===== src/rtl/reduce_dispatcher.sv =====
`default_nettype none
// ============================================================================
// Module      : reduce_dispatcher
// Description : Hands out point indices to the reducers in strict round-robin
//               order over per-reducer valid/ready handshakes. Counts each
//               reducer's completion acks into packed counters for the
//               accumulator, strobes the accumulator clear, and waits for the
//               accumulator done flag before pulsing job completion.
//               Optional drain watchdog: define DISPATCH_TIMEOUT_EN.
// Revision    : 1.0 - initial release
// ============================================================================
module reduce_dispatcher #(
    parameter  int NUM_OF_REDUCERS = 2,
    parameter  int NUM_PTS         = 3,
    parameter  int TIMEOUT_CYCLES  = 1024,
    localparam int SUM_WIDTH       = 32
) (
    input  logic                                 clock,
    input  logic                                 reset_n,
    input  logic                                 i_start,
    output logic                                 o_busy,
    output logic [NUM_OF_REDUCERS-1:0]           o_pt_valid,
    input  logic [NUM_OF_REDUCERS-1:0]           i_pt_ready,
    output logic [SUM_WIDTH-1:0]                 o_pt_index,
    input  logic [NUM_OF_REDUCERS-1:0]           i_reduce_ack,
    output logic [NUM_OF_REDUCERS*SUM_WIDTH-1:0] o_reduce_counters,
    output logic                                 o_res,
    input  logic                                 i_done,
    output logic                                 o_job_done,
    output logic                                 o_timeout
);

    localparam int PTR_W = (NUM_OF_REDUCERS > 1) ? $clog2(NUM_OF_REDUCERS) : 1;
    localparam logic [PTR_W-1:0] PTR_LAST = PTR_W'(NUM_OF_REDUCERS - 1);
    localparam logic [31:0]      PTS_TOTAL = 32'(NUM_PTS);

    typedef enum logic [2:0] {
        S_IDLE     = 3'd0,
        S_CLEAR    = 3'd1,
        S_DISPATCH = 3'd2,
        S_DRAIN    = 3'd3,
        S_DONE     = 3'd4
    } state_t;

    state_t                               state_q,  state_d;
    logic [PTR_W-1:0]                     ptr_q,    ptr_d;
    logic [31:0]                          issued_q, issued_d;
    logic [SUM_WIDTH-1:0]                 index_q,  index_d;
    logic [NUM_OF_REDUCERS-1:0]           valid_q,  valid_d;
    logic [NUM_OF_REDUCERS*SUM_WIDTH-1:0] cnt_q,    cnt_d;
    logic                                 busy_q,   busy_d;
    logic                                 res_q,    res_d;
    logic                                 jdone_q,  jdone_d;
    logic                                 handshake;

`ifdef DISPATCH_TIMEOUT_EN
    logic [31:0] wd_q, wd_d;
    logic        tmo_q, tmo_d;
`else
    // Watchdog limit has no meaning when the watchdog is compiled out.
    logic unused_cfg;
    assign unused_cfg = (TIMEOUT_CYCLES == 0);
`endif

    // Next-state, issue bookkeeping, ack counting and registered output values.
    always_comb begin
        state_d   = state_q;
        ptr_d     = ptr_q;
        issued_d  = issued_q;
        index_d   = index_q;
        cnt_d     = cnt_q;
        // valid_q is only ever one-hot at ptr_q, so this is valid[ptr] & ready[ptr]
        handshake = (state_q == S_DISPATCH) && (|(valid_q & i_pt_ready));
`ifdef DISPATCH_TIMEOUT_EN
        wd_d      = '0;
        tmo_d     = 1'b0;
`endif

        case (state_q)
            S_IDLE: begin
                if (i_start) begin
                    state_d = S_CLEAR;
                end
            end
            S_CLEAR: begin
                state_d = S_DISPATCH;
            end
            S_DISPATCH: begin
                if (handshake) begin
                    index_d  = index_q + 32'd1;
                    issued_d = issued_q + 32'd1;
                    ptr_d    = (ptr_q == PTR_LAST) ? '0 : ptr_q + PTR_W'(1);
                end
                // Also covers NUM_PTS == 0: one DISPATCH cycle, no valid.
                if (issued_d == PTS_TOTAL) begin
                    state_d = S_DRAIN;
                end
            end
            S_DRAIN: begin
                if (i_done) begin
                    state_d = S_DONE;
                end
`ifdef DISPATCH_TIMEOUT_EN
                else if (wd_q == 32'(TIMEOUT_CYCLES - 1)) begin
                    state_d = S_IDLE;
                    tmo_d   = 1'b1;
                end else begin
                    wd_d = wd_q + 32'd1;
                end
`endif
            end
            S_DONE: begin
                state_d = S_IDLE;
            end
            default: begin
                state_d = S_IDLE;
            end
        endcase

        // Acks only belong to the current job once the clear has been issued.
        if ((state_q == S_DISPATCH) || (state_q == S_DRAIN) || (state_q == S_DONE)) begin
            for (int r = 0; r < NUM_OF_REDUCERS; r++) begin
                if (i_reduce_ack[r]) begin
                    cnt_d[r*SUM_WIDTH +: SUM_WIDTH] = cnt_q[r*SUM_WIDTH +: SUM_WIDTH] + SUM_WIDTH'(1);
                end
            end
        end

        // Zero on entry so counters already read 0 while the clear strobe is high.
        if (state_d == S_CLEAR) begin
            cnt_d    = '0;
            index_d  = '0;
            ptr_d    = '0;
            issued_d = '0;
        end

        busy_d  = (state_d != S_IDLE);
        res_d   = (state_d == S_CLEAR);
        jdone_d = (state_d == S_DONE);
        valid_d = ((state_d == S_DISPATCH) && (issued_d != PTS_TOTAL))
                  ? (NUM_OF_REDUCERS'(1) << ptr_d) : '0;
    end

    // State and output registers with asynchronous active-low clear.
    always_ff @(posedge clock or negedge reset_n) begin
        if (!reset_n) begin
            state_q  <= S_IDLE;
            ptr_q    <= '0;
            issued_q <= '0;
            index_q  <= '0;
            valid_q  <= '0;
            cnt_q    <= '0;
            busy_q   <= 1'b0;
            res_q    <= 1'b0;
            jdone_q  <= 1'b0;
        end else begin
            state_q  <= state_d;
            ptr_q    <= ptr_d;
            issued_q <= issued_d;
            index_q  <= index_d;
            valid_q  <= valid_d;
            cnt_q    <= cnt_d;
            busy_q   <= busy_d;
            res_q    <= res_d;
            jdone_q  <= jdone_d;
        end
    end

`ifdef DISPATCH_TIMEOUT_EN
    // Drain watchdog counter and its one-cycle pulse.
    always_ff @(posedge clock or negedge reset_n) begin
        if (!reset_n) begin
            wd_q  <= '0;
            tmo_q <= 1'b0;
        end else begin
            wd_q  <= wd_d;
            tmo_q <= tmo_d;
        end
    end
    assign o_timeout = tmo_q;
`else
    assign o_timeout = 1'b0;
`endif

    assign o_busy            = busy_q;
    assign o_pt_valid        = valid_q;
    assign o_pt_index        = index_q;
    assign o_reduce_counters = cnt_q;
    assign o_res             = res_q;
    assign o_job_done        = jdone_q;

endmodule
`default_nettype wire

===== config.mk =====
export PLATFORM = asap7
export DESIGN_NAME = reduce_dispatcher
export DESIGN_NICKNAME = d
export VERILOG_FILES = /design/src/rtl/reduce_dispatcher.sv
export SDC_FILE = /design/constraint.sdc
export NUM_CORES = 1
export LEC_CHECK = 0
export ABC_CLOCK_PERIOD_IN_PS = 390
export BUFFER_PORTS_ARGS = -buffer_cell BUFx2_ASAP7_75t_R
export CAP_MARGIN = 20
export CORE_MARGIN = 1
export CORE_UTILIZATION = 37
export CORNER = BC
export CTS_BUF_LIST = BUFx2_ASAP7_75t_R BUFx4_ASAP7_75t_R BUFx8_ASAP7_75t_R
export DETAILED_ROUTE_END_ITERATION = 8
export SYNTH_ARGS = -nofsm -noshare
export SYNTH_HDL_FRONTEND = slang
export SYNTH_SLANG_ARGS = --single-unit

===== constraint.sdc =====
# times in ps, capacitances in fF
create_clock -name clock -period 390 [get_ports clock]
set_input_delay 19.5 -clock clock [delete_from_list [all_inputs] [get_ports clock]]
set_output_delay 19.5 -clock clock [all_outputs]
set_load 10 [all_outputs]

===== asap7_excerpts/config.mk =====
# From asap7/config.mk (excerpt)
# The design's config.mk overrides what is set with ?=.
export DONT_USE_CELLS          = *x1p*_ASAP7* *xp*_ASAP7*
export DONT_USE_CELLS          += SDF* ICG*
export IO_PLACER_H             ?= M4
export IO_PLACER_V             ?= M5
export PLACE_DENSITY ?= 0.60
export MIN_ROUTING_LAYER       ?= M2
export MIN_CLK_ROUTING_LAYER   ?= M4
export MAX_ROUTING_LAYER       ?= M7

===== asap7_excerpts/tech.lef =====
# From asap7/lef/asap7_tech_1x_201209.lef (excerpt)
LAYER M1
  TYPE ROUTING ;
  DIRECTION VERTICAL ;
  PITCH 0.036 ;
  WIDTH 0.018 ;
END M1
LAYER M2
  TYPE ROUTING ;
  DIRECTION HORIZONTAL ;
  WIDTH 0.018 ;
  PITCH 0.045 0.036 ;
END M2
LAYER M3
  TYPE ROUTING ;
  DIRECTION VERTICAL ;
  PITCH 0.036 ;
  WIDTH 0.018 ;
END M3
LAYER M4
  TYPE ROUTING ;
  DIRECTION HORIZONTAL ;
  PITCH 0.048 ;
  WIDTH 0.024 ;
END M4
LAYER M5
  TYPE ROUTING ;
  DIRECTION VERTICAL ;
  PITCH 0.048 ;
  WIDTH 0.024 ;
END M5
LAYER M6
  TYPE ROUTING ;
  DIRECTION HORIZONTAL ;
  PITCH 0.064 ;
  WIDTH 0.032 ;
END M6
LAYER M7
  TYPE ROUTING ;
  DIRECTION VERTICAL ;
  PITCH 0.064 ;
  WIDTH 0.032 ;
  TYPE ROUTING ;
  DIRECTION VERTICAL ;
END M7
# From asap7/lef/asap7sc7p5t_28_R_1x_220121a.lef (excerpt)
SITE asap7sc7p5t
  CLASS CORE ;
  SIZE 0.054 BY 0.270 ;
END asap7sc7p5t

===== asap7_excerpts/setRC.tcl =====
# From asap7/setRC.tcl (excerpt)
# kohm/um and fF/um, for estimates until the routed wires are extracted.
set_layer_rc -layer M2 -resistance 4.62311E-02 -capacitance 1.84542E-01
set_layer_rc -layer M3 -resistance 3.63251E-02 -capacitance 1.53955E-01
set_layer_rc -layer M4 -resistance 2.03083E-02 -capacitance 1.89434E-01
set_layer_rc -layer M5 -resistance 1.93005E-02 -capacitance 1.71593E-01
set_layer_rc -layer M6 -resistance 1.18619E-02 -capacitance 1.76146E-01
set_layer_rc -layer M7 -resistance 1.25311E-02 -capacitance 1.47030E-01
set_wire_rc -signal -resistance 3.23151E-02 -capacitance 1.73323E-01
set_wire_rc -clock -resistance 5.13971E-02 -capacitance 1.44549E-01

===== asap7_excerpts/cells.lib =====
/* Excerpt of the cell library that the flow read, with its values unchanged. Cells: for some kinds
   of gate, the type with the most instances after synthesis of the first run. Some cells of the
   worst setup path after synthesis of the first run are included. Delay tables are given for some
   arcs of that path. Further tables are examples, with their first few index points only. All files
   have the units and conditions of the first. Other cells, attributes and tables are omitted. */
/* asap7/lib/NLDM/asap7sc7p5t_INVBUF_RVT_FF_nldm_220122.lib.gz */
library (asap7sc7p5t_INVBUF_RVT_FF_nldm_211120) {
  delay_model : table_lookup;
  capacitive_load_unit (1,ff);
  leakage_power_unit : "1pW";
  time_unit : "1ps";
  voltage_unit : "1V";
  nom_temperature : 0;
  nom_voltage : 0.77;
  operating_conditions (PVT_0P77V_0C) {
    process : 1;
    temperature : 0;
    voltage : 0.77;
  }
  cell (INVx1_ASAP7_75t_R) {
    area : 0.04374;
    leakage_power () {
      value : 32.6162;
    }
    pin (Y) {
      direction : output;
      function : "!A";
    }
    pin (A) {
      direction : input;
      capacitance : 0.683716;
      rise_capacitance : 0.683678;
      fall_capacitance : 0.683716;
    }
  }
}
/* asap7/lib/NLDM/asap7sc7p5t_SIMPLE_RVT_FF_nldm_211120.lib.gz */
library (asap7sc7p5t_SIMPLE_RVT_FF_nldm_250407) {
  lu_table_template (delay_template_7x7) {
    variable_1 : input_net_transition;
    variable_2 : total_output_net_capacitance;
  }
  power_lut_template (power_template_7x7) {
    variable_1 : input_transition_time;
    variable_2 : total_output_net_capacitance;
  }
  cell (OR3x1_ASAP7_75t_R) {
    area : 0.08748;
    cell_leakage_power : 72.8067;
    leakage_power () {
      value : 72.8067;
    }
    pin (Y) {
      direction : output;
      function : "(A) + (B) + (C)";
      timing () {
        related_pin : "A";
        timing_sense : positive_unate;
        timing_type : combinational;
        cell_fall (delay_template_7x7) {
          index_1 ("5, 10, 20, 40, 80, 160, 320");
          index_2 ("0.72, 1.44, 2.88, 5.76, 11.52, 23.04, 46.08");
          values ( \
            "17.9991, 20.5635, 24.8166, 32.2026, 45.8747, 72.5993, 125.823", \
            "19.2306, 21.7854, 26.045, 33.4353, 47.1098, 73.841, 127.065", \
            "22.079, 24.6317, 28.8915, 36.2849, 49.9621, 76.7037, 129.928", \
            "26.5332, 29.1725, 33.542, 41.0852, 54.8386, 81.5859, 134.822", \
            "33.1559, 35.8486, 40.2492, 47.8224, 61.7935, 88.764, 142.04", \
            "43.2044, 46.103, 50.6897, 58.3465, 72.2511, 99.2284, 152.798", \
            "59.3552, 62.4705, 67.4788, 75.4555, 89.3861, 116.242, 169.615" \
          );
        }
      }
      internal_power () {
        related_pin : "C";
        rise_power (power_template_7x7) {
          index_1 ("5, 10");
          index_2 ("0.72, 1.44, 2.88");
          values ( \
            "0.327337, 0.338049, 0.346841", \
            "0.319188, 0.327706, 0.337795" \
          );
        }
      }
    }
    pin (A) {
      direction : input;
      capacitance : 0.653695;
      rise_capacitance : 0.653695;
      fall_capacitance : 0.652467;
    }
    pin (B) {
      direction : input;
      capacitance : 0.613187;
      rise_capacitance : 0.60146;
      fall_capacitance : 0.613187;
    }
    pin (C) {
      direction : input;
      capacitance : 0.646268;
      rise_capacitance : 0.633163;
      fall_capacitance : 0.646268;
    }
  }
  cell (XNOR2x2_ASAP7_75t_R) {
    area : 0.16038;
    pin (Y) {
      direction : output;
      function : "(A * B) + (!A * !B)";
      timing () {
        related_pin : "B";
        timing_sense : non_unate;
        timing_type : combinational;
        cell_rise (delay_template_7x7) {
          index_1 ("5, 10, 20, 40, 80, 160, 320");
          index_2 ("1.44, 2.88, 5.76, 11.52, 23.04, 46.08, 92.16");
          values ( \
            "20.2804, 22.5535, 26.6155, 34.3538, 49.5949, 79.9903, 140.713", \
            "21.748, 24.0141, 28.081, 35.8203, 51.0566, 81.4498, 142.173", \
            "24.3823, 26.647, 30.717, 38.4573, 53.7024, 84.1071, 144.818", \
            "27.984, 30.251, 34.3231, 42.0639, 57.2969, 87.6904, 148.423", \
            "33.1852, 35.4639, 39.5367, 47.2814, 62.5536, 92.9038, 153.617", \
            "40.6356, 42.9341, 47.0218, 54.7773, 70.0252, 100.459, 161.107", \
            "51.6216, 53.9281, 58.0407, 65.8239, 81.1063, 111.496, 172.279" \
          );
        }
      }
    }
    pin (A) {
      direction : input;
      capacitance : 1.08224;
      rise_capacitance : 1.07583;
      fall_capacitance : 1.08224;
    }
    pin (B) {
      direction : input;
      capacitance : 1.01434;
      rise_capacitance : 1.01434;
      fall_capacitance : 0.918217;
    }
  }
}
/* asap7/lib/NLDM/asap7sc7p5t_SEQ_RVT_FF_nldm_220123.lib */
library (asap7sc7p5t_SEQ_RVT_FF_nldm_220123) {
  power_lut_template (passive_power_template_7x1) {
    variable_1 : input_transition_time;
  }
  cell (DFFASRHQNx1_ASAP7_75t_R) {
    area : 0.37908;
    leakage_power () {
      value : 190.671;
    }
    pin (QN) {
      direction : output;
      function : "IQN";
    }
    pin (CLK) {
      direction : input;
      capacitance : 0.503152;
      rise_capacitance : 0.503152;
      fall_capacitance : 0.502958;
      internal_power () {
        when : "(!D * !RESETN * !SETN * !QN)";
        rise_power (passive_power_template_7x1) {
          index_1 ("5, 10");
          values ( \
            "0.3345, 0.32966" \
          );
        }
      }
    }
    pin (D) {
      direction : input;
      capacitance : 0.623429;
      rise_capacitance : 0.623429;
      fall_capacitance : 0.620511;
    }
    pin (RESETN) {
      direction : input;
      capacitance : 0.802909;
      rise_capacitance : 0.802909;
      fall_capacitance : 0.800303;
    }
    pin (SETN) {
      direction : input;
      capacitance : 1.16446;
      rise_capacitance : 1.16211;
      fall_capacitance : 1.16446;
    }
    ff (IQN,IQNN) {
      clear : "!SETN";
      clocked_on : "CLK";
      next_state : "!D";
      preset : "!RESETN";
    }
  }
}

The excerpt's cells in the synthesized netlist of the first run

Cells by type:

| cell type                     | count | total area (um^2) |
|---|---|---|
| DFFASRHQNx1                   | 136   | 51.555 |
| INVx1                         | 117   | 5.118 |
| OR3x1                         | 74    | 6.474 |
| XNOR2x2                       | 50    | 8.019 |
| types not in the excerpt (32) | 405   | 40.153 |
| all cells                     | 782   | 111.318 |

Worst setup path after synthesis of the first run, arc by arc

No wires, ideal clock.

Kind: register to register
Clock arrival at the launching flip-flop: 0.0 ps

Arcs:

| cell type   | pins    | edge in and out | input transition (ps) | fanout | load (fF) | arc delay (ps) | arrival at the output (ps) |
|---|---|---|---|---|---|---|---|
| DFFASRHQNx1 | CLK->QN | rise->rise      | 0.0                   | 1      | 1.33      | 38.4           | 38.4 |
| BUFx6f      | A->Y    | rise->rise      | 17.7                  | 6      | 6.55      | 16.8           | 55.2 |
| INVx3       | A->Y    | rise->fall      | 10.2                  | 3      | 11.20     | 13.2           | 68.5 |
| OR3x1       | A->Y    | fall->fall      | 20.3                  | 1      | 0.69      | 22.1           | 90.5 |
| BUFx3       | A->Y    | fall->fall      | 9.0                   | 10     | 6.07      | 18.0           | 108.6 |
| OR3x1       | B->Y    | fall->fall      | 13.3                  | 1      | 0.58      | 20.5           | 129.1 |
| BUFx2       | A->Y    | fall->fall      | 8.8                   | 9      | 5.92      | 20.8           | 149.9 |
| OR4x1       | C->Y    | fall->fall      | 17.7                  | 6      | 4.50      | 39.3           | 189.2 |
| OR5x1       | E->Y    | fall->fall      | 28.3                  | 3      | 2.13      | 40.4           | 229.6 |
| OR5x1       | E->Y    | fall->fall      | 18.9                  | 2      | 2.02      | 38.9           | 268.5 |
| NOR2x1      | B->Y    | fall->rise      | 18.5                  | 1      | 1.01      | 9.9            | 278.4 |
| XNOR2x2     | B->Y    | rise->rise      | 12.8                  | 1      | 0.58      | 21.1           | 299.6 |
| AND2x2      | B->Y    | rise->rise      | 6.6                   | 1      | 0.62      | 13.6           | 313.1 |

Arrival time: 313.1 ps
Data required time: 375.4 ps
Path slack: 62.2 ps

==> results of run 1 <==
## state kept, by name, indices dropped and copies added, names as in the netlist
signal / cells
o_pt_valid: 2
o_reduce_counters: 64
o_busy: 1
o_pt_index: 32
state_q: 2
issued_q: 32
o_job_done: 1
ptr_q: 1
o_res: 1
## through the flow
stage | area, um^2 | power [mW] | util | cells | setup slack (ps)
2_1_floorplan | 117.2 | 0.8145 | - | 917 | 62.21
3_3_place_gp | 127.1 | 0.8839 | 0.4323 | 1128 | 46.84
3_5_place_dp | 127.1 | 0.8865 | 0.4323 | 1128 | 40.91
4_1_cts | 131.7 | 1.322 | 0.4480 | 1167 | 38.46
5_1_grt | 132.2 | 1.360 | 0.4498 | 1171 | 28.45
6_report | 132.2 | 1.312 | 0.4498 | 1171 | 36.93
## layer usage
| metal | share of wire | vias to the layer above |
|---|---|---|
| M4 | 0.090 | 76 |
| M2 | 0.41 | 4469 |
| M3 | 0.47 | 409 |
| M1 | - | 2992 |
| M5 | 0.028 | 0 |
| M6 | 0 | 0 |
| M7 | 0 | - |
## layout by cell type (no fill, tap or decap), types with 2 or more instances in the layout
cell type	count
AOI21x1	4
XNOR2x2	50
TIEHIx1	136
INVx3	5
NOR2x1	13
AO22x1	2
OA211x2	9
OR5x1	26
OR3x1	74
AOI22x1	3
DFFASRHQNx1	136
BUFx8	17
AND4x1	2
OA21x2	2
NOR3x1	3
OR4x1	53
INVx5	3
AO21x1	12
AND2x2	65
NAND2x1	37
AND3x1	62
BUFx3	8
OR2x2	23
BUFx2	118
AND5x1	2
INVx2	6
XOR2x2	17
OAI21x1	28
INVx1	117
## where the power goes
group / internal (mW) / total, mW / switching [mW]
logic: 0.150 / 0.452 / 0.302
clock network: 0.222 / 0.433 / 0.210
registers: 0.375 / 0.427 / 0.0527
total: 0.747 / 1.31 / 0.565
## critical path: cells and delay by family, from the launching register on
kind | cells | cell delay, ps
AND/OR/NAND/NOR | 6 | 236
AO/OA/AOI/OAI | 3 | 43
flip-flops | 1 | 56
## cell type report
cell class	instances	area, um^2
Timing Repair Buffer	127	9.696
Multi-Input combinational cell	495	52.01
Clock buffer	19	3.149
Fill cell	1572	161.7
Sequential cell	136	51.55
Clock inverter	13	0.9477
Tie cell	137	5.992
Inverter	118	5.190
Tap cell	126	3.674
## what timing repair did
action / in CTS / in global routing
hold endpoints to repair: 31 / 30
resized for setup: 0 / 0
endpoints found under the setup margin: 0 / 0
hold buffers: 7 / 3
## how the worst min path moves through the flow
stage,start,cells past startpoint,end
2_1_floorplan,reset_n,0,issued_q[0]
3_3_place_gp,i_done,2,o_job_done
3_5_place_dp,i_done,2,o_job_done
4_1_cts,reset_n,2,o_reduce_counters[45]
5_1_grt,reset_n,4,o_reduce_counters[42]
6_report,reset_n,4,o_reduce_counters[42]
## cells by family (layout without fill, tap and decap cells)
group,count (synthesis),count (layout),share of synthesized area
other,2,137,0.0007859
DFF,136,136,0.4631
AOI/OAI and AO/OA,66,66,0.06850
xor gates and xnor gates,67,67,0.09653
and+or+nand+nor,362,362,0.3016
buffers and inverters,149,277,0.06942
==> metrics.md, run 1 <==
| Metric | Value |
|---|---|
| Register bit total from synthesis | `136` |
| RePlAce Congestion | `0.5523` |
| Top Usage Layer GRT | `M2` |
| I/O Buffers | `108` |
| Cell chain of the critical path | `AND3x1, AO21x1, AOI22x1, OR5x1, OR5x1, OR5x1, OR4x1, OAI21x1, AND3x1` |
| Vias per cell | `6.786` |
| WP data required | `433 ps` |
| Gate Count Post-Synth | `782` |
| CTS Buf Count | `17` |
| # setup viols final | `0` |
| Reg2Reg Depth | `9` |
| Crit path time final | `353.1 ps` |
| GRT overflow | `0` |
| Worst-Margin Slew | `168.8 ps` |
| CP Capture Type | `register` |
| Wire length on M2 | `909 um` |
| Setup TNS | `0 ps` |
| Leakage power | `66.21 nW` |
| Initial core utilization | `0.3787` |
| Layout area overhead | `18.77%` |
| Fmax | `2832 MHz` |
| Yosys top cell area share | `0.4631` |
| Pins Over Slew Limit | `0` |
| CP Max Fanout | `7` |
| Post-synth top cells | `DFFASRHQNx1 (136), INVx1 (117), OR3x1 (74)` |
| Die X | `19.35 um` |
| CP dominant cell by count | `OR5x1` |
| Site row count | `63` |
| Final WL | `2.225 mm` |
| Core Box Area | `293.9 um^2` |
| Post-route DRC | `0` |
| Hold slack | `3.107 ps` |
| Dominant synthesized flop cell | `DFFASRHQNx1` |
| M4 WL | `201 um` |
| M3 Wirelength | `1.052 mm` |
| H-tree depth | `4` |
| Startpoint types | `register` |
| Critical R2R Capture | `o_reduce_counters[59]` |
| CTS Sinks | `136` |
| Wirelength per Cell | `1.900 um` |
| Yosys cell types | `36` |
| Async SR Flop Fraction | `1.000` |
| Seq/Total Area, Yosys | `0.4631` |
| Critical path class | `reg -> reg` |
| Clock slew at reported path FFs | `12 ps` |
| DRT iter0 DRCs | `278` |
| Worst relative slew slack | `0.4724` |
| Largest net degree at the start of global routing | `80` |
| Cell Area, Synth | `111.3 um^2` |
| M4 track demand over resource | `0.02344` |
| Vias in the first global route | `7131` |
| Slowest stage cell on the critical path | `DFFASRHQNx1` |
| Max rail drop VDD | `2981 uV` |
| Share of cells above drive strength 1 | `0.3167` |
| Power per cell area | `9925 nW/um^2` |
| Top cells by area, synth | `DFFASRHQNx1 (46%), XNOR2x2 (7.2%), OR3x1 (5.8%), AND2x2 (5.1%), AND3x1 (4.9%)` |
| Antenna viol nets, final | `0` |
| Nets | `1040` |
| Fin crit share | `0.9053` |
| FF-to-FF setup slack | `37 ps` |
| Clock root buffer | `BUFx4` |
| # Max-Cap Violations | `0` |
| Worst min path class | `in -> async` |
| Worst-Skew Late Latency | `60 ps` |
| Setup crit end | `o_reduce_counters[59]` |
| First-pass GRT wire length | `3.534 mm` |
| Status | `finished, final reports clean` |
| Hold Vio Cnt, Final | `0` |
| Max Clock Skew | `4.873 ps` |
| Via Count | `7946` |
| Die area | `374.2 um^2` |
| Worst Setup SP | `state_q[1]` |
| Die height | `19.35 um` |
| Top-count cell post-synth | `DFFASRHQNx1` |
| RSZ-0062 raised after global routing | `no` |
| First drt pass iteration count | `4` |
| Hpwl dp | `1.646 mm` |
| Antenna cells | `0` |
| Mapped Avg Cell Area | `0.1424 um^2` |
| Critical path's largest stage delay | `56 ps` |
| CP arrival | `396 ps` |
| Reg2reg start | `state_q[1]` |
| M2 usage | `0.1770` |
| Clock Path Buffers | `2` |
| Yosys warnings | `1` |
| IO Count | `110` |
| Cell accounting for the most synthesized area | `DFFASRHQNx1` |
| M3 Track Usage GR | `0.1399` |
| Setup bufs post-CTS | `0` |
| GRT Overall Usage | `0.07344` |
| CTS tree | `built` |
(Power assumes the default switching activity.)
==> run 2: changes to the inputs <==
--- a/config.mk
+++ b/config.mk
@@ -6,7 +6,7 @@
 export NUM_CORES = 1
 export LEC_CHECK = 0
 export ABC_CLOCK_PERIOD_IN_PS = 390
-export BUFFER_PORTS_ARGS = -buffer_cell BUFx2_ASAP7_75t_R
+export BUFFER_PORTS_ARGS = -buffer_cell BUFx4_ASAP7_75t_R
 export CAP_MARGIN = 20
 export CORE_MARGIN = 1
 export CORE_UTILIZATION = 37
==> constraint.sdc (replaced) <==
# times in ps, capacitances in fF
create_clock -name clock -period 390 [get_ports clock]
set_input_delay 19.5 -clock clock [delete_from_list [all_inputs] [get_ports clock]]
set_output_delay 19.5 -clock clock [all_outputs]
set_load 1 [all_outputs]
==> run 2 against run 1 <==
  * Fmax is 0.17% higher
  * First-iteration DRC count fell by 1.4%
  * Cell count down 0.43%
  * Wire length grew 0.90%
  * Critical path type unchanged
  * Die area did not move
==> metrics.md, run 2 (synthesis results as in run 1) <==
| Metric | Value |
|---|---|
| Bufs and invs on worst path | `0 (unchanged)` |
| Max Clock Skew | `5.373 ps (was 4.873 ps)` |
| Worst min path class | `in -> async (unchanged)` |
| Hpwl dp | `1.640 mm (was 1.646 mm)` |
| CTS tree | `built (unchanged)` |
| Vias per cell | `6.770 (was 6.786)` |
| Max reg flops | `64 (unchanged)` |
| CTS Sinks | `136 (unchanged)` |
| Worst-Margin Slew | `175.0 ps (was 168.8 ps)` |
| Clock Path Buffers | `2 (unchanged)` |
| First drt pass iteration count | `4 (unchanged)` |
| H-tree depth | `4 (unchanged)` |
| Wirelength per Cell | `1.925 um (was 1.900 um)` |
| Leakage power | `70.04 nW (was 66.21 nW)` |
| Pins Over Slew Limit | `0 (unchanged)` |
| Largest net degree at the start of global routing | `70 (was 80)` |
| Worst slack, placed | `42.28 ps (was 40.91 ps)` |
| # Max-Cap Violations | `0 (unchanged)` |
| Post-route DRC | `0 (unchanged)` |
| I/O Buffers | `108 (unchanged)` |
| Antenna cells | `0 (unchanged)` |
| CP Max Fanout | `7 (unchanged)` |
| CP dominant cell by count | `OR5x1 (unchanged)` |
| Via Count | `7894 (was 7946)` |
| Slowest stage cell on the critical path | `DFFASRHQNx1 (unchanged)` |
| Initial core utilization | `0.3787 (unchanged)` |
| RePlAce Congestion | `0.5689 (was 0.5523)` |
| Cell chain of the critical path | `AND3x1, AO21x1, AOI22x1, OR5x1, OR5x1, OR5x1, OR4x1, OAI21x1, AND3x1 (unchanged)` |
| CTS Buf Count | `17 (unchanged)` |
| Placed insts | `1127 (was 1128)` |
| CP arrival | `395 ps (was 396 ps)` |
| Worst-Skew Late Latency | `59 ps (was 60 ps)` |
| # setup viols final | `0 (unchanged)` |
| Layout area overhead | `21.42% (was 18.77%)` |
| Resized cells post-CTS | `0 (unchanged)` |
| Status | `finished, final reports clean (unchanged)` |
| Clock slew at reported path FFs | `13 ps (was 12 ps)` |
| Hold Vio Cnt, Final | `0 (unchanged)` |
| CP Capture Type | `register (unchanged)` |
| Clock root buffer | `BUFx4 (unchanged)` |
| Critical path class | `reg -> reg (unchanged)` |
| Die area | `374.2 um^2 (unchanged)` |
| GRT Overall Usage | `0.07342 (was 0.07344)` |
| RSZ-0062 raised after global routing | `no (unchanged)` |
| Fmax | `2837 MHz (was 2832 MHz)` |
| Critical path's largest stage delay | `56 ps (about the same)` |
| Power per cell area | `9211 nW/um^2 (was 9925 nW/um^2)` |
| Final non-filler cell total | `1166 (was 1171)` |
| Family with the most delay on the worst path | `simple AND/OR/NAND/NOR gates (unchanged)` |
| Dpl cell area | `130.2 um^2 (was 127.1 um^2)` |
| Crit path time final | `352.5 ps (was 353.1 ps)` |
| Setup TNS | `0 ps (unchanged)` |
| Setup bufs post-CTS | `0 (unchanged)` |
| GRT overflow | `0 (unchanged)` |
| WP data required | `433 ps (about the same)` |
| Site row count | `63 (unchanged)` |
| First-pass GRT wire length | `3.530 mm (was 3.534 mm)` |
| Core Box Area | `293.9 um^2 (unchanged)` |
| Final WL | `2.245 mm (was 2.225 mm)` |
| Vias in the first global route | `7082 (was 7131)` |
| Worst relative slew slack | `0.4532 (was 0.4724)` |
| Most frequent cells in the layout | `DFFASRHQNx1 (136), TIEHIx1 (136), INVx1 (117), BUFx4 (109), OR3x1 (74) (was DFFASRHQNx1 (136), TIEHIx1 (136), BUFx2 (118), INVx1 (117), OR3x1 (74))` |
| Die X | `19.35 um (unchanged)` |
| Fin crit share | `0.9037 (was 0.9053)` |
| IO Count | `110 (unchanged)` |
| Final WS setup | `37.54 ps (was 36.93 ps)` |
| Nets | `1035 (was 1040)` |
| Max rail drop VDD | `3789 uV (was 2981 uV)` |
| DRT iter0 DRCs | `274 (was 278)` |
| Antenna viol nets, final | `0 (unchanged)` |
| Share of cells above drive strength 1 | `0.3135 (was 0.3167)` |
| Startpoint types | `register (unchanged)` |
| Final Instance Area | `135.2 um^2 (was 132.2 um^2)` |
| Die height | `19.35 um (unchanged)` |
run 2: worst paths after layout:
kind / startpoint / to / slack [ps] / depth (start not counted)
worst max-delay path: state_q[1] / o_reduce_counters[59] / 38 / 9
worst min-delay path: reset_n / o_reduce_counters[53] / 2 / 3
worst max register to register: state_q[1] / o_reduce_counters[59] / 38 / 9
worst min register to register: o_reduce_counters[22] / o_reduce_counters[22] / 43 / 1
max in group asynchronous: reset_n / issued_q[4] / 296 / 4
min in group clock: i_done / state_q[0] / 3 / 5
run 2: metal layers:
layer	routed length [um]	track usage	vias up
M1	-	-	2982
M2	936	0.1810	4439
M3	1041	0.1368	402
M4	193	0.02248	71
M5	73	0.02184	0
M6	0	0	0
M7	0	0	-
run 2: where the power goes:
group	internal, mW	switching [mW]
Clock	0.220	0.228
Sequential	0.374	0.0528
Combinational	0.171	0.199
Total	0.766	0.479
run 2: cell type report:
type | instances | area (um^2)
fill | 1583 | 158.8
multi-input combinational | 495 | 52.01
sequential | 136 | 51.55
timing repair buffer | 122 | 12.32
tie | 137 | 5.992
inverter | 118 | 5.190
tap | 126 | 3.674
clock buffer | 19 | 3.047
clock inverter | 13 | 1.371
run 2: through the flow:
| stage | power, mW | hold WS (ps) | utilization |
|---|---|---|---|
| floorplan | 0.7123 | 2.597 | - |
| finish | 1.245 | 2.281 | 0.4598 |
| CTS | 1.258 | 0.9166 | 0.4598 |
| global route | 1.293 | 1.074 | 0.4598 |
| detailed placement | 0.8053 | 38.95 | 0.4431 |
| global placement | 0.8035 | 39.80 | 0.4431 |
run 2: what timing repair did:
action	4_1_cts	5_1_grt
setup endpoints to repair	0	0
hold buffers	7	0
hold endpoints to repair	72	0
run 2: worst min-delay path, delay by kind of cell:
kind                   cells  cell delay, ps
buffers and inverters      3              56
==> run 3: changes to the inputs <==
--- a/config.mk
+++ b/config.mk
@@ -5,7 +5,7 @@
 export SDC_FILE = /design/constraint.sdc
 export NUM_CORES = 1
 export LEC_CHECK = 0
-export ABC_CLOCK_PERIOD_IN_PS = 390
+export ABC_CLOCK_PERIOD_IN_PS = 315
 export BUFFER_PORTS_ARGS = -buffer_cell BUFx4_ASAP7_75t_R
 export CAP_MARGIN = 20
 export CORE_MARGIN = 1
==> constraint.sdc (replaced) <==
# times in ps, capacitances in fF
create_clock -name clock -period 315 [get_ports clock]
set_input_delay 15.75 -clock clock [delete_from_list [all_inputs] [get_ports clock]]
set_output_delay 15.75 -clock clock [all_outputs]
set_load 1 [all_outputs]
==> run 3 against run 2 <==
  * Register-to-register slack got worse by 32 ps
  * Highest routed layer unchanged
  * Sequential power increased by 20%
  * Critical path depth is the same
  * Clock-buffer cell count grew 1
  * Largest power group unchanged
==> metrics.md, run 3 (synthesis results as in run 1) <==
| Metric | Value |
|---|---|
| Site row count | `63 (unchanged)` |
| Power per cell area | `11390 nW/um^2 (was 9211 nW/um^2)` |
| GRT Overall Usage | `0.07641 (was 0.07342)` |
| H-tree depth | `4 (unchanged)` |
| CTS tree | `built (unchanged)` |
| CP Max Fanout | `6 (was 7)` |
| # Max-Cap Violations | `0 (unchanged)` |
| Fin crit share | `0.9834 (was 0.9037)` |
| Placed insts | `1188 (was 1127)` |
| Die area | `374.2 um^2 (unchanged)` |
| CP arrival | `354 ps (was 395 ps)` |
| Worst-Skew Late Latency | `60 ps (was 59 ps)` |
| Family with the most delay on the worst path | `simple AND/OR/NAND/NOR gates (unchanged)` |
| Most frequent cells in the layout | `DFFASRHQNx1 (136), TIEHIx1 (136), INVx1 (117), BUFx4 (110), BUFx3 (72) (was DFFASRHQNx1 (136), TIEHIx1 (136), INVx1 (117), BUFx4 (109), OR3x1 (74))` |
| # setup viols final | `0 (unchanged)` |
| Reg2Reg Depth | `9 (unchanged)` |
| Final non-filler cell total | `1236 (was 1166)` |
| Largest net degree at the start of global routing | `86 (was 70)` |
| Cell chain of the critical path | `OR4x1, OR4x1, OR4x1, OR4x1, OR3x2, OR4x1, OR5x1, XNOR2x2, AND2x2 (was AND3x1, AO21x1, AOI22x1, OR5x1, OR5x1, OR5x1, OR4x1, OAI21x1, AND3x1)` |
| CP dominant cell by count | `OR4x1 (was OR5x1)` |
| Initial core utilization | `0.3787 (unchanged)` |
| Final Core Density | `0.4806 (was 0.4598)` |
| Clock slew at reported path FFs | `13 ps (about the same)` |
| Core Box Area | `293.9 um^2 (unchanged)` |
| Slowest stage cell on the critical path | `DFFASRHQNx1 (unchanged)` |
| Status | `finished, final reports clean (unchanged)` |
| Post-route DRC | `0 (unchanged)` |
| Final WL | `2.320 mm (was 2.245 mm)` |
| Hpwl dp | `1.751 mm (was 1.640 mm)` |
| Layout area overhead | `26.89% (was 21.42%)` |
| Vias per cell | `6.625 (was 6.770)` |
| Share of cells above drive strength 1 | `0.3604 (was 0.3135)` |
| WP data required | `359 ps (was 433 ps)` |
| Antenna viol nets, final | `0 (unchanged)` |
| DRT iter0 DRCs | `262 (was 274)` |
| Critical path class | `reg -> reg (unchanged)` |
| GRT overflow | `0 (unchanged)` |
| Antenna cells | `0 (unchanged)` |
| CP Capture Type | `register (unchanged)` |
| CTS Buf Count | `17 (unchanged)` |
| CTS Sinks | `136 (unchanged)` |
| Max reg flops | `64 (unchanged)` |
| Vias in the first global route | `7363 (was 7082)` |
| RePlAce Congestion | `0.5458 (was 0.5689)` |
| First drt pass iteration count | `4 (unchanged)` |
| Crit path time final | `309.8 ps (was 352.5 ps)` |
| RSZ-0062 raised after global routing | `yes (was no)` |
| Die X | `19.35 um (unchanged)` |
| Leakage power | `79.72 nW (was 70.04 nW)` |
| Worst min path class | `in -> reg (was in -> async)` |
| Worst relative slew slack | `0.4517 (was 0.4532)` |
| Via Count | `8189 (was 7894)` |
| First-pass GRT wire length | `3.667 mm (was 3.530 mm)` |
| Die height | `19.35 um (unchanged)` |
| WHS Path Cells | `5` |
| Wirelength per Cell | `1.877 um (was 1.925 um)` |
| FF-to-FF setup slack | `5 ps (was 38 ps)` |
| Max Clock Skew | `4.966 ps (was 5.373 ps)` |
| Fmax | `3228 MHz (was 2837 MHz)` |
| Final Instance Area | `141.3 um^2 (was 135.2 um^2)` |
| Startpoint types | `register (unchanged)` |
| Critical path's largest stage delay | `44 ps (was 56 ps)` |
| I/O Buffers | `108 (unchanged)` |
| Clock root buffer | `BUFx4 (unchanged)` |
| Hold Vio Cnt, Final | `0 (unchanged)` |
| Worst path depth | `9 (unchanged)` |
| Setup TNS | `0 ps (unchanged)` |
| Nets | `1105 (was 1035)` |
| IO Count | `110 (unchanged)` |
| Bufs and invs on worst path | `0 (unchanged)` |
| Worst-Margin Slew | `175.5 ps (was 175.0 ps)` |
| Max rail drop VDD | `3697 uV (was 3789 uV)` |
| Clock Path Buffers | `2 (unchanged)` |
| Pins Over Slew Limit | `0 (unchanged)` |
| Dpl cell area | `135.7 um^2 (was 130.2 um^2)` |
[run 3: cell count changes in the layout (fill, tap and decap cells not counted), sizes merged]
cell	before	now
BUF	141	212
CKINVDC	1	0
[run 3: worst min-delay path, stage by stage]
cell and delay [ps]:
BUFx4 15, AOI22x1 10, BUFx3 19, AOI21x1 8
AOI21x1 6
[run 3: power breakdown]
part / internal (mW) / total (mW) / switching (mW)
registers: 0.464 / 0.512 / 0.0489
clock network: 0.288 / 0.550 / 0.261
logic: 0.269 / 0.547 / 0.278
total: 1.02 / 1.61 / 0.588
[run 3: per-stage QoR]
| step | setup WS, ps | power [mW] | hold WS, ps |
|---|---|---|---|
| 6_report | 5.217 | 1.609 | 3.707 |
| 5_1_grt | -2.248 | 1.673 | 2.034 |
| 4_1_cts | 1.249 | 1.612 | 2.009 |
| 3_5_place_dp | 3.373 | 1.055 | 27.35 |
| 3_3_place_gp | 6.545 | 1.054 | 27.36 |
| 2_1_floorplan | -3.745 | 0.8839 | -1.154 |
[run 3: timing repair]
action / in CTS / in global routing
endpoints found under the hold margin: 36 / 0
setup endpoints to repair: 0 / 7
setup buffers: 0 / 8
hold buffers: 8 / 0
gates resized for setup: 0 / 3
[run 3: per-layer routing]
layer,wire [um],global-route usage,part of all wire,up-vias
M7,0,0,0,-
M6,0,0,0,0
M5,56,0.01973,0.024,0
M4,201,0.02513,0.087,72
M3,1109,0.1444,0.48,356
M2,953,0.1870,0.41,4639
M1,-,-,-,3122
[run 3: final timing paths]
kind	start	to
hold reg to reg	o_reduce_counters[22]	o_reduce_counters[22]
setup reg to reg	o_reduce_counters[13]	o_reduce_counters[31]
hold / removal	i_reduce_ack[0]	o_reduce_counters[22]
setup / recovery	o_reduce_counters[13]	o_reduce_counters[31]
max in group asynchronous	reset_n	o_reduce_counters[12]
min in group asynchronous	reset_n	o_reduce_counters[13]
[run 3: layout make-up]
type,instances,area [um^2]
Fill cell,1570,152.7
Multi-Input combinational cell,495,52.17
Sequential cell,136,51.55
Timing Repair Buffer,192,18.44
Tie cell,137,5.992
Inverter,118,5.190
Tap cell,126,3.674
Clock buffer,20,3.324
Clock inverter,12,0.9040
